## src/rtl/mem_test_initiator.sv

```systemverilog
`default_nettype none
// ============================================================================
// Module      : mem_test_initiator
// Description : Self-test bus master for a single-port memory. It writes a
//               pattern to every location and then reads each one back. It
//               compares every word it reads and reports pass/fail, a
//               saturating error count and the first failing address.
//               Optional macro MEM_TEST_INV_PASS_EN adds a second
//               write/read pass that uses the inverted pattern.
// Revision    : 1.0 - initial release
// ============================================================================
module mem_test_initiator #(
    parameter int ADDR_W = 4,
    parameter int DATA_W = 8,
    parameter int DEPTH  = 16,
    parameter int RD_LAT = 1
) (
    input  logic              clk,
    input  logic              reset,
    input  logic              start,
    input  logic              pat_sel,
    input  logic [DATA_W-1:0] seed,
    output logic [ADDR_W-1:0] addr,
    output logic              wr_en,
    output logic              rd_en,
    output logic [DATA_W-1:0] wdata,
    input  logic [DATA_W-1:0] rdata,
    output logic              busy,
    output logic              done,
    output logic              pass,
    output logic [7:0]        err_cnt,
    output logic [ADDR_W-1:0] fail_addr
);

    typedef enum logic [2:0] {
        S_IDLE  = 3'd0,
        S_WRITE = 3'd1,
        S_READ  = 3'd2,
        S_DRAIN = 3'd3,
        S_DONE  = 3'd4
    } state_t;

    // Last address of a sweep, and the final drain count. The drain covers
    // the read latency plus the compare register, which lets the verdict
    // see the last error-count update.
    localparam logic [ADDR_W-1:0] c_last_addr = ADDR_W'(DEPTH - 1);
    localparam logic [2:0]        c_drn_last  = 3'(RD_LAT + 1);
`ifdef MEM_TEST_INV_PASS_EN
    // Gap between the normal pass and the inverted pass.
    localparam logic [2:0]        c_drn_mid   = 3'(RD_LAT);
`endif

    state_t              state_q, state_d;
    logic [ADDR_W-1:0]   cnt_q, cnt_d;
    logic [2:0]          drn_q, drn_d;
    logic                pat_q, pat_d;
    logic [DATA_W-1:0]   seed_q, seed_d;
    logic                busy_q, busy_d;
    logic                done_q, done_d;
    logic                pass_q, pass_d;
    logic                w_accept;
`ifdef MEM_TEST_INV_PASS_EN
    logic                inv_q, inv_d;
`endif

    logic [ADDR_W-1:0]   addr_q, addr_d;
    logic                wr_en_q, wr_en_d;
    logic                rd_en_q, rd_en_d;
    logic [DATA_W-1:0]   wdata_q, wdata_d;
    logic [DATA_W-1:0]   exp_q, exp_d;
    logic [DATA_W-1:0]   w_cur_pat;

    logic                pv_q [RD_LAT];
    logic                pv_d [RD_LAT];
    logic [DATA_W-1:0]   pe_q [RD_LAT];
    logic [DATA_W-1:0]   pe_d [RD_LAT];
    logic [ADDR_W-1:0]   pa_q [RD_LAT];
    logic [ADDR_W-1:0]   pa_d [RD_LAT];

    logic [7:0]          err_cnt_q, err_cnt_d;
    logic [ADDR_W-1:0]   fail_addr_q, fail_addr_d;
    logic                w_mismatch;

    // The base pattern for one address: the address XOR the seed, or a
    // checkerboard of seed and ~seed.
    function automatic logic [DATA_W-1:0] pattern_of(
        input logic [ADDR_W-1:0] a,
        input logic              sel,
        input logic [DATA_W-1:0] s
    );
        if (sel) begin
            return a[0] ? ~s : s;
        end
        return DATA_W'(a) ^ s;
    endfunction

`ifdef MEM_TEST_INV_PASS_EN
    assign w_cur_pat = pattern_of(cnt_q, pat_q, seed_q) ^ {DATA_W{inv_q}};
`else
    assign w_cur_pat = pattern_of(cnt_q, pat_q, seed_q);
`endif

    // All state. Reset clears it at once, even in the middle of a test.
    always_ff @(posedge clk) begin
        if (reset) begin
            state_q     <= S_IDLE;
            cnt_q       <= '0;
            drn_q       <= '0;
            pat_q       <= 1'b0;
            seed_q      <= '0;
            busy_q      <= 1'b0;
            done_q      <= 1'b0;
            pass_q      <= 1'b0;
            addr_q      <= '0;
            wr_en_q     <= 1'b0;
            rd_en_q     <= 1'b0;
            wdata_q     <= '0;
            exp_q       <= '0;
            err_cnt_q   <= '0;
            fail_addr_q <= '0;
`ifdef MEM_TEST_INV_PASS_EN
            inv_q       <= 1'b0;
`endif
            for (int i = 0; i < RD_LAT; i++) begin
                pv_q[i] <= 1'b0;
                pe_q[i] <= '0;
                pa_q[i] <= '0;
            end
        end else begin
            state_q     <= state_d;
            cnt_q       <= cnt_d;
            drn_q       <= drn_d;
            pat_q       <= pat_d;
            seed_q      <= seed_d;
            busy_q      <= busy_d;
            done_q      <= done_d;
            pass_q      <= pass_d;
            addr_q      <= addr_d;
            wr_en_q     <= wr_en_d;
            rd_en_q     <= rd_en_d;
            wdata_q     <= wdata_d;
            exp_q       <= exp_d;
            err_cnt_q   <= err_cnt_d;
            fail_addr_q <= fail_addr_d;
`ifdef MEM_TEST_INV_PASS_EN
            inv_q       <= inv_d;
`endif
            for (int i = 0; i < RD_LAT; i++) begin
                pv_q[i] <= pv_d[i];
                pe_q[i] <= pe_d[i];
                pa_q[i] <= pa_d[i];
            end
        end
    end

    // Sequencer: next state, the sweep and drain counters, and status flags.
    always_comb begin
        state_d  = state_q;
        cnt_d    = cnt_q;
        drn_d    = drn_q;
        pat_d    = pat_q;
        seed_d   = seed_q;
        busy_d   = busy_q;
        done_d   = 1'b0;
        pass_d   = pass_q;
        w_accept = 1'b0;
`ifdef MEM_TEST_INV_PASS_EN
        inv_d    = inv_q;
`endif
        case (state_q)
            S_IDLE: begin
                if (start) begin
                    w_accept = 1'b1;
                    pat_d    = pat_sel;
                    seed_d   = seed;
                    pass_d   = 1'b0;
                    busy_d   = 1'b1;
                    cnt_d    = '0;
`ifdef MEM_TEST_INV_PASS_EN
                    inv_d    = 1'b0;
`endif
                    state_d  = S_WRITE;
                end
            end
            S_WRITE: begin
                if (cnt_q == c_last_addr) begin
                    cnt_d   = '0;
                    state_d = S_READ;
                end else begin
                    cnt_d = cnt_q + ADDR_W'(1);
                end
            end
            S_READ: begin
                if (cnt_q == c_last_addr) begin
                    cnt_d   = '0;
                    drn_d   = '0;
                    state_d = S_DRAIN;
                end else begin
                    cnt_d = cnt_q + ADDR_W'(1);
                end
            end
            S_DRAIN: begin
`ifdef MEM_TEST_INV_PASS_EN
                if (!inv_q && drn_q == c_drn_mid) begin
                    inv_d   = 1'b1;
                    drn_d   = '0;
                    state_d = S_WRITE;
                end else
`endif
                if (drn_q == c_drn_last) begin
                    done_d  = 1'b1;
                    busy_d  = 1'b0;
                    pass_d  = (err_cnt_q == 8'd0);
                    state_d = S_DONE;
                end else begin
                    drn_d = drn_q + 3'd1;
                end
            end
            S_DONE: begin
                state_d = S_IDLE;
            end
            default: begin
                state_d = S_IDLE;
            end
        endcase
    end

    // Bus driver, one register stage behind the sequencer. When neither
    // strobe is active, the address and data are held at zero.
    always_comb begin
        addr_d  = '0;
        wr_en_d = 1'b0;
        rd_en_d = 1'b0;
        wdata_d = '0;
        exp_d   = '0;
        if (state_q == S_WRITE) begin
            wr_en_d = 1'b1;
            addr_d  = cnt_q;
            wdata_d = w_cur_pat;
        end else if (state_q == S_READ) begin
            rd_en_d = 1'b1;
            addr_d  = cnt_q;
            exp_d   = w_cur_pat;
        end
    end

    // Expected-data pipeline, aligned with the memory read latency, plus
    // the compare and the error bookkeeping.
    always_comb begin
        pv_d[0] = rd_en_q;
        pe_d[0] = exp_q;
        pa_d[0] = addr_q;
        for (int i = 1; i < RD_LAT; i++) begin
            pv_d[i] = pv_q[i-1];
            pe_d[i] = pe_q[i-1];
            pa_d[i] = pa_q[i-1];
        end

        w_mismatch  = pv_q[RD_LAT-1] && (rdata != pe_q[RD_LAT-1]);
        err_cnt_d   = err_cnt_q;
        fail_addr_d = fail_addr_q;
        if (w_accept) begin
            err_cnt_d   = 8'd0;
            fail_addr_d = '0;
        end else if (w_mismatch) begin
            // The count never wraps, so a count of zero means this is the
            // first mismatch of the test.
            if (err_cnt_q == 8'd0) begin
                fail_addr_d = pa_q[RD_LAT-1];
            end
            if (err_cnt_q != 8'hFF) begin
                err_cnt_d = err_cnt_q + 8'd1;
            end
        end
    end

    assign addr      = addr_q;
    assign wr_en     = wr_en_q;
    assign rd_en     = rd_en_q;
    assign wdata     = wdata_q;
    assign busy      = busy_q;
    assign done      = done_q;
    assign pass      = pass_q;
    assign err_cnt   = err_cnt_q;
    assign fail_addr = fail_addr_q;

endmodule
`default_nettype wire

```

## config.mk

```make
export PLATFORM = ihp-sg13g2
export DESIGN_NAME = mem_test_initiator
export DESIGN_NICKNAME = d
export VERILOG_FILES = /design/src/rtl/mem_test_initiator.sv
export SDC_FILE = /design/constraint.sdc
export NUM_CORES = 1
export LEC_CHECK = 0
export BUFFER_PORTS_ARGS = -buffer_cell sg13g2_buf_4
export CORE_MARGIN = 18
export CORE_UTILIZATION = 35
export DETAILED_ROUTE_END_ITERATION = 8
export GPL_ROUTABILITY_DRIVEN = 1
export SLEW_MARGIN = 20
export SYNTH_ARGS = -nofsm -noshare
export SYNTH_HDL_FRONTEND = slang
export SYNTH_SLANG_ARGS = --single-unit
```

## constraint.sdc

```tcl
create_clock -name clk -period 1.2 [get_ports clk]
set_clock_uncertainty 0.1 [all_clocks]
set_input_delay 0.06 -clock clk [delete_from_list [all_inputs] [get_ports clk]]
set_output_delay 0.06 -clock clk [all_outputs]
set_load 0.1 [all_outputs]
```

==> results of run 1 <==
==> sequential cells by signal, summed over array words and instances (netlist names), 3 cells and up <==
signal / cells
fail_addr: 4
addr: 4
err_cnt: 8
state_q: 3
cnt_q: 4
pa_q: 4
drn_q: 3
pe_q: 8
exp_q: 8
seed_q: 8
wdata: 8
==> final cells by class <==
class / count / area share, %
clock buffers: 17 / 5.25
flip-flops and latches: 69 / 45.5
multi-input cells: 199 / 25.7
inverters: 12 / 0.874
repair buffers: 92 / 15.2
tie cells: 69 / 6.70
clock inverters: 11 / 0.801
==> cell usage in the layout, fill, tap and decap left out, types with 5 or more instances in the layout <==
| master | instances |
|---|---|
| a21oi_1 | 27 |
| and2_1 | 13 |
| buf_1 | 26 |
| buf_2 | 6 |
| buf_4 | 50 |
| buf_8 | 16 |
| dfrbpq_1 | 60 |
| dfrbpq_2 | 9 |
| dlygate4sd3_1 | 11 |
| inv_1 | 23 |
| nand2_1 | 33 |
| nand2b_1 | 10 |
| nand3_1 | 5 |
| nor2_1 | 29 |
| nor2b_1 | 17 |
| nor3_1 | 5 |
| o21ai_1 | 12 |
| tiehi | 69 |
| xnor2_1 | 7 |
| xor2_1 | 13 |
==> per-stage QoR <==
stage                     instances  util [%]  instance area [um^2]  hold WS, ns  setup TNS (ns)
after floorplan                 358         -                  5930       0.0658          -0.765
after global placement          425      45.3                  6780        0.132               0
after detailed placement        425      45.3                  6780        0.133         -0.0873
after CTS                       465      49.6                  7420        0.157          -0.193
after global routing            469      49.9                  7470        0.158           -1.33
final                           469      49.9                  7470        0.157          -0.277
==> layer usage <==
metal / share of wire [%] / routed length, um / GRT usage, % / vias to the layer above
Metal5: 0 / 0 / 0 / -
Metal4: 1.4 / 125 / 0 / 0
Metal3: 40 / 3520 / 7.32 / 20
Metal2: 59 / 5140 / 13.4 / 938
Metal1: - / - / - / 1291
==> cells by family (layout without fill, tap and decap cells) <==
family | after synthesis | count (layout) | synth area share (%)
AND/OR/NAND/NOR | 131 | 131 | 20.8
XOR/XNOR | 20 | 20 | 5.35
AO/OA/AOI/OAI | 44 | 44 | 7.62
flip-flops | 69 | 69 | 62.3
multiplexers | 4 | 4 | 1.34
buffers and inverters | 21 | 132 | 2.41
other | 1 | 69 | 0.134
==> repair_timing <==
| action | in CTS | in global routing |
|---|---|---|
| gates resized for setup | 1 | 8 |
| endpoints found under the setup margin | 11 | 26 |
| pin swaps | 3 | 8 |
| cloned | 0 | 0 |
| setup buffers | 1 | 4 |
| hold buffers | 11 | 0 |
| endpoints found under the hold margin | 31 | 0 |
==> final timing paths <==
check,slack (ns),to,start
max,-0.04,err_cnt[5]$_SDFFE_PP0P_,pe_q[0][7]$_SDFF_PP0_
min,0.16,pe_q[0][1]$_SDFF_PP0_,exp_q[1]$_SDFF_PP0_
max reg2reg,-0.04,err_cnt[5]$_SDFFE_PP0P_,pe_q[0][7]$_SDFF_PP0_
min reg2reg,0.16,pe_q[0][1]$_SDFF_PP0_,exp_q[1]$_SDFF_PP0_
==> power by group through the flow <==
stage,Combinational (uW),Clock (uW),Sequential [uW]
5_1_grt,288,1820,3170
6_report,260,1670,3170
4_1_cts,256,1720,3170
2_1_floorplan,113,0,3230
3_3_place_gp,230,0,3200
3_5_place_dp,231,0,3200
==> impl_metrics.ini, run 1 <==
[worst_hold_path]
hold_depth = 1
hp-class = flip-flop to flip-flop

[die]
ios = 49
rows = 32
core_um2 = 15000
die_height_um = 161
start_util_pct = 36.2
num_tap_cells = 0
design.die.area_um2 = 25800
fp.dieW_um = 161

[power]
power_frac_seq_pct = 62.2
pwr-share-comb_pct = 5.1
clock_power_share_pct = 32.7
power.density_nw_per_um2 = 682
p_sw_uw = 802
power.internal_uw = 4290
power_leakage_uw = 0.511
ir_drop_v = 0.0132
power.total_uw = 5100
p_sw_share_pct = 15.7

[finish]
drive_above_1_share_pct = 19.2
regArea_um2 = 3400
nNetsFinal = 480
area_growth_pct = 37.7
num_antenna_cells = 0
multi_input_area_um2 = 1920
fill_cells = 872

[detailed_routing]
drc = 0
totalWireLength_um = 8780
routedWlPerCell_um = 18.7
ant_nets = 0
via_count = 2249
drt_iter0_drc = 89
firstDrtPassIters = 4
avgViaCountPerCell = 4.80

[sta]
maxSlewHeadroom_pct = 90.3
worst_slew_pin_slew_ns = 0.244
fmax_mhz = 807
setup_violations = 11
setup_ws_ns = -0.0389
fin_crit_sh_pct = 103
hold_viol = 0
fin_crit_ns = 1.24
rsz0062_at_grt = yes
drv_fanout = 1
slew_viol_final = 0

[global_routing]
overflow = 0
grt_antenna_before_repair = 0
grt_max_degree = 17
grt_pass1_wl_um = 14300
groute.usage.overall_pct = 5.00
grt_pass1_vias = 2330

[cts]
path_clk_slew_ns = 0.03
cts-root-buf = buf_4
clk_path_buf_depth = 2
cts_tree = built
clock_latency_ns = 0.33
clock_sinks = 69
cts_inserted_buffers = 17
ctsHtreeMaxLevel = 4

[worst_setup_path]
crit_buf_inv = 3
crit_type = flip-flop to flip-flop
path_depth = 8
critPathArrivalTime_ns = 1.34
critPathTopFamily = buffers and inverters
crit_path_cell_trace = xor2_1 > nor4_2 > buf_2 > buf_2 > a21oi_2 > buf_2 > a21oi_1 > nor3_1
cp_slowest_stage_delay_ns = 0.24
cp_max_fo = 3
endpoint_kind = flip-flop
cpMostUsedCell = buf_2
critPathLaunchType = flip-flop
cp.required_ns = 1.31
cp_slowest_cell = nor4_2
worstRegToRegCells = 8

[synthesis]
ys_seq_area_share_pct = 62.3
synth_area_leaders = dfrbpq_1, a21oi_1, nand2_1
yosysWarningCount = 1
netlist_top_cells_count = dfrbpq_1, nand2_1, nor2_1
synth_most_common_cell = dfrbpq_1
synthFlopType = dfrbpq_1
synth.avg_cell_area_um2 = 18.7
synth_cell_types = 26
syn_area_um2 = 5430
yosys.area.top_type_share_pct = 62.3
syn_inst = 290
yosys_register_bits = 69
yosysTopAreaCell = dfrbpq_1

[placement]
detailedPlace.worstSlack_ns = -0.0318
hpwlAfterDp_um = 6760
gp_congestion = 0.478
io_buffers = 48

[run_status]
status = finished with violations
violations = max-fanout violations, negative setup slack

[run]
max_cap_violations = 0
(Power assumes the default switching activity.)
==> run 2: changes to the inputs <==
Settings changed: CTS_BUF_LIST from default to sg13g2_buf_8.
==> run 2 against run 1 <==
Wire length grew 0.58%; setup slack gained 0.014 ns; the run still ends with max-fanout violations, negative setup slack unresolved; critical endpoint is now err_cnt[3]$_SDFFE_PP0P_; global-route usage is the same; total power grew 0.65%; highest routed layer is now Metal5; clock power is essentially flat; flip-flop and latch count is the same; fmax grew 1.2%; final area grew 0.34%.
==> impl_metrics.ini, run 2 (same netlist as run 1, synthesis figures left out) <==
[sta]
fmax_mhz = 817
fin_setup_tns_ns = -0.0887
slew_viol_final = 0
maxSlewHeadroom_pct = 90.4
drv_fanout = 1
worst_slew_pin_slew_ns = 0.241
rsz0062_at_grt = yes
fin_crit_sh_pct = 102
hold_viol = 0
setup_ws_ns = -0.0246
holdWs_ns = 0.156
setup_violations = 5
fin_crit_ns = 1.22

[worst_setup_path]
cp_max_fo = 6
crit_type = flip-flop to flip-flop
cp.required_ns = 1.21
endpoint_kind = flip-flop
critPathLaunchType = flip-flop
critPathArrivalTime_ns = 1.23

[global_routing]
grt_pass1_wl_um = 14300
groute.usage.overall_pct = 5.00
overflow = 0
grt_pass1_vias = 2343
grt_antenna_before_repair = 0
grt_max_degree = 17

[detailed_routing]
avgViaCountPerCell = 4.83
metal2Wirelength_um = 5170
ant_nets = 0
drc = 0
routedWlPerCell_um = 18.9
totalWireLength_um = 8830
firstDrtPassIters = 4
via_count = 2254
wl_metal4_um = 137
wl_metal3_um = 3520
drt_iter0_drc = 72

[finish]
area_growth_pct = 38.2
final_cells = 467
most-common-layout-cells = tiehi, dfrbpq_1, buf_4, nand2_1, nor2_1
nNetsFinal = 478
num_antenna_cells = 0
drive_above_1_share_pct = 20.3
final_common_cell = tiehi

[cts]
path_clk_slew_ns = 0.03
cts-root-buf = buf_8
clock_sinks = 69
cts_inserted_buffers = 17
ctsHtreeMaxLevel = 4
clk_path_buf_depth = 2
clock_latency_ns = 0.22
cts_tree = built

[power]
power.density_nw_per_um2 = 684
ir_drop_v = 0.0114
power.total_uw = 5130
power_leakage_uw = 0.511

[run_status]
status = finished with violations
violations = max-fanout violations, negative setup slack

[placement]
gp_congestion = 0.478
hpwlAfterDp_um = 6760
io_buffers = 48
place_inst = 425

[run]
max_cap_violations = 0

[die]
rows = 32
design.die.area_um2 = 25800
fp.dieW_um = 161
start_util_pct = 36.2
num_tap_cells = 0
ios = 49
die_height_um = 161
core_um2 = 15000

[worst_hold_path]
hp-class = flip-flop to flip-flop
-- run 2: worst paths after layout --
kind	startpoint	end	slack, ns	cells after the start
hold / removal	exp_q[1]$_SDFF_PP0_	pe_q[0][1]$_SDFF_PP0_	0.16	1
setup / recovery	pe_q[0][7]$_SDFF_PP0_	err_cnt[3]$_SDFFE_PP0P_	-0.02	6
setup reg to reg	pe_q[0][7]$_SDFF_PP0_	err_cnt[3]$_SDFFE_PP0P_	-0.02	6
hold reg to reg	exp_q[1]$_SDFF_PP0_	pe_q[0][1]$_SDFF_PP0_	0.16	1
-- run 2: metrics by stage --
stage	util, %	area [um^2]	setup WS [ns]
5_1_grt	50.0	7500	-0.125
3_3_place_gp	45.3	6780	0.0290
6_report	50.0	7500	-0.0246
3_5_place_dp	45.3	6780	-0.0318
2_1_floorplan	-	5930	-0.194
4_1_cts	49.6	7430	-0.0348
-- run 2: timing repair --
item	4_1_cts	5_1_grt
hold buffers	11	0
gates resized for setup	1	14
pin swaps	3	8
setup buffers	1	2
endpoints found under the setup margin	10	27
endpoints found under the hold margin	12	0
-- run 2: power breakdown --
part	switching [uW]	internal, uW
Sequential	15.7	3160
Clock	638	1060
Combinational	151	109
-- run 2: layer usage --
metal / share of wire, % / vias to the layer above / global-route usage, %
Metal5: 0.15 / - / 0
Metal4: 1.6 / 2 / 0.141
Metal3: 40 / 22 / 7.04
Metal2: 58 / 945 / 13.7
Metal1: - / 1285 / -
-- run 2: cell type report --
cell class / instances / area (um^2)
inverter: 12 / 65.3
tie: 69 / 501
timing repair buffer: 90 / 1140
multi-input combinational: 199 / 1940
sequential: 69 / 3400
clock inverter: 11 / 59.9
fill: 866 / 7480
clock buffer: 17 / 401
-- run 2: worst max-delay path: stages, from the launching register on --
cell	delay, ns
dfrbpq_2	0.18
xor2_1	0.10
nor4_2	0.23
a221oi_1	0.14
buf_2	0.14
nand4_1	0.06
mux2_1	0.16
==> run 3: changes to the inputs <==
Settings changed: CAP_MARGIN from default to 40, CORE_ASPECT_RATIO from default to 1.75.
==> run 3 against run 2 <==
Final area hardly changed; register-to-register slack hardly changed; critical path depth stayed put; via count is 0.40% higher; non-clock buffer count stayed put; first-iteration DRC count is 130% higher; global-route usage is 0.061 points higher; critical path type unchanged; clock power hardly changed; the run still ends with max-fanout violations, negative setup slack unresolved; flip-flop and latch count stayed put.
==> impl_metrics.ini, run 3 (same netlist as run 1, synthesis figures left out) <==
[worst_setup_path]
cp.required_ns = 1.20
critPathLaunchType = flip-flop
critPathArrivalTime_ns = 1.22
cp-startpoint = err_cnt[5]$_SDFFE_PP0P_
endpoint_kind = flip-flop
worstRegToRegCells = 6
crit_type = flip-flop to flip-flop
cp_max_fo = 8
regToRegStartpoint = err_cnt[5]$_SDFFE_PP0P_

[power]
power_leakage_uw = 0.522
power.internal_uw = 4320
p_sw_share_pct = 15.5
pwr-share-comb_pct = 5.2
power.total_uw = 5120
p_sw_uw = 796
clock_power_share_pct = 32.8
power.density_nw_per_um2 = 684
ir_drop_v = 0.00381
power_frac_seq_pct = 61.9

[worst_hold_path]
worstHoldStart = exp_q[6]$_SDFF_PP0_
hp-class = flip-flop to flip-flop
hold_depth = 1

[cts]
cts_inserted_buffers = 17
clk_path_buf_depth = 2
path_clk_slew_ns = 0.03
clock_latency_ns = 0.23
cts_tree = built
ctsHtreeMaxLevel = 4
clock_sinks = 69
cts-root-buf = buf_8

[detailed_routing]
firstDrtPassIters = 4
via_count = 2263
avgViaCountPerCell = 4.85
ant_nets = 0
drc = 0
totalWireLength_um = 8830
routedWlPerCell_um = 18.9
drt_iter0_drc = 164

[sta]
fmax_mhz = 821
fin_crit_ns = 1.22
hold_viol = 0
maxSlewHeadroom_pct = 89.6
rsz0062_at_grt = yes
worst_slew_pin_slew_ns = 0.261
drv_fanout = 1
slew_viol_final = 0
fin_crit_sh_pct = 101
fin_setup_tns_ns = -0.0188
setup_violations = 2
setup_ws_ns = -0.0173

[run]
max_cap_violations = 0

[finish]
most-common-layout-cells = tiehi, dfrbpq_1, buf_4, nand2_1, nor2_1
num_antenna_cells = 0
drive_above_1_share_pct = 20.1
nNetsFinal = 478
final_common_cell = tiehi
area_growth_pct = 38.1
post-route-util_pct = 49.2
final_cells = 467

[placement]
place_inst = 425
hpwlAfterDp_um = 6970
io_buffers = 48
gp_congestion = 0.480

[die]
rows = 43
design.die.area_um2 = 26100
die_height_um = 201
start_util_pct = 35.7
fp.dieW_um = 130
ios = 49
core_um2 = 15200
num_tap_cells = 0

[global_routing]
grt_max_degree = 17
overflow = 0
grt_pass1_vias = 2284
grt_pass1_wl_um = 14200
grt_antenna_before_repair = 0
groute.usage.overall_pct = 5.06

[run_status]
status = finished with violations
violations = max-fanout violations, negative setup slack
-- run 3: layer usage --
metal	wire, um	GRT usage (%)
Metal2	5840	15.9
Metal3	2920	5.87
Metal4	68	0
Metal5	2	0
-- run 3: through the flow --
step / cell area (um^2) / setup WS [ns] / hold slack, ns
2_1_floorplan: 5930 / -0.194 / 0.0658
3_3_place_gp: 6780 / 0.0183 / 0.131
3_5_place_dp: 6780 / -0.0217 / 0.134
4_1_cts: 7430 / -0.0264 / 0.156
5_1_grt: 7490 / -0.0937 / 0.163
6_report: 7490 / -0.0173 / 0.156
-- run 3: final timing paths --
check                                            endpoint  slack, ns
worst max-delay path            fail_addr[3]$_SDFFE_PP0P_      -0.02
worst min-delay path                pe_q[0][6]$_SDFF_PP0_       0.16
worst max register to register  fail_addr[3]$_SDFFE_PP0P_      -0.02
worst min register to register      pe_q[0][6]$_SDFF_PP0_       0.16
-- run 3: final cells by class --
cell class,instances,area [um^2]
clock buffer,17,401
clock inverter,11,59.9
fill,915,7720
inverter,12,65.3
multi-input combinational,199,1940
sequential,69,3390
tie,69,501
timing repair buffer,90,1130
-- run 3: worst max-delay path: stages (launching register included) --
cell,delay (ns)
dfrbpq_2,0.21
nor4_1,0.26
nand3_1,0.16
a21oi_2,0.09
buf_4,0.12
nand2_1,0.08
a21oi_2,0.07
-- run 3: power groups by stage --
stage          Sequential (uW)  Combinational (uW)  Clock (uW)
6_report                  3170                 267        1680
5_1_grt                   3170                 297        1810
4_1_cts                   3170                 259        1720
3_5_place_dp              3200                 235           0
3_3_place_gp              3200                 232           0
2_1_floorplan             3230                 113           0
-- run 3: timing repair --
action | CTS | global route
setup endpoints to repair | 5 | 25
setup buffers | 0 | 3
resized for setup | 1 | 11
pin swaps | 2 | 5
hold buffers | 11 | 0
endpoints found under the hold margin | 14 | 0
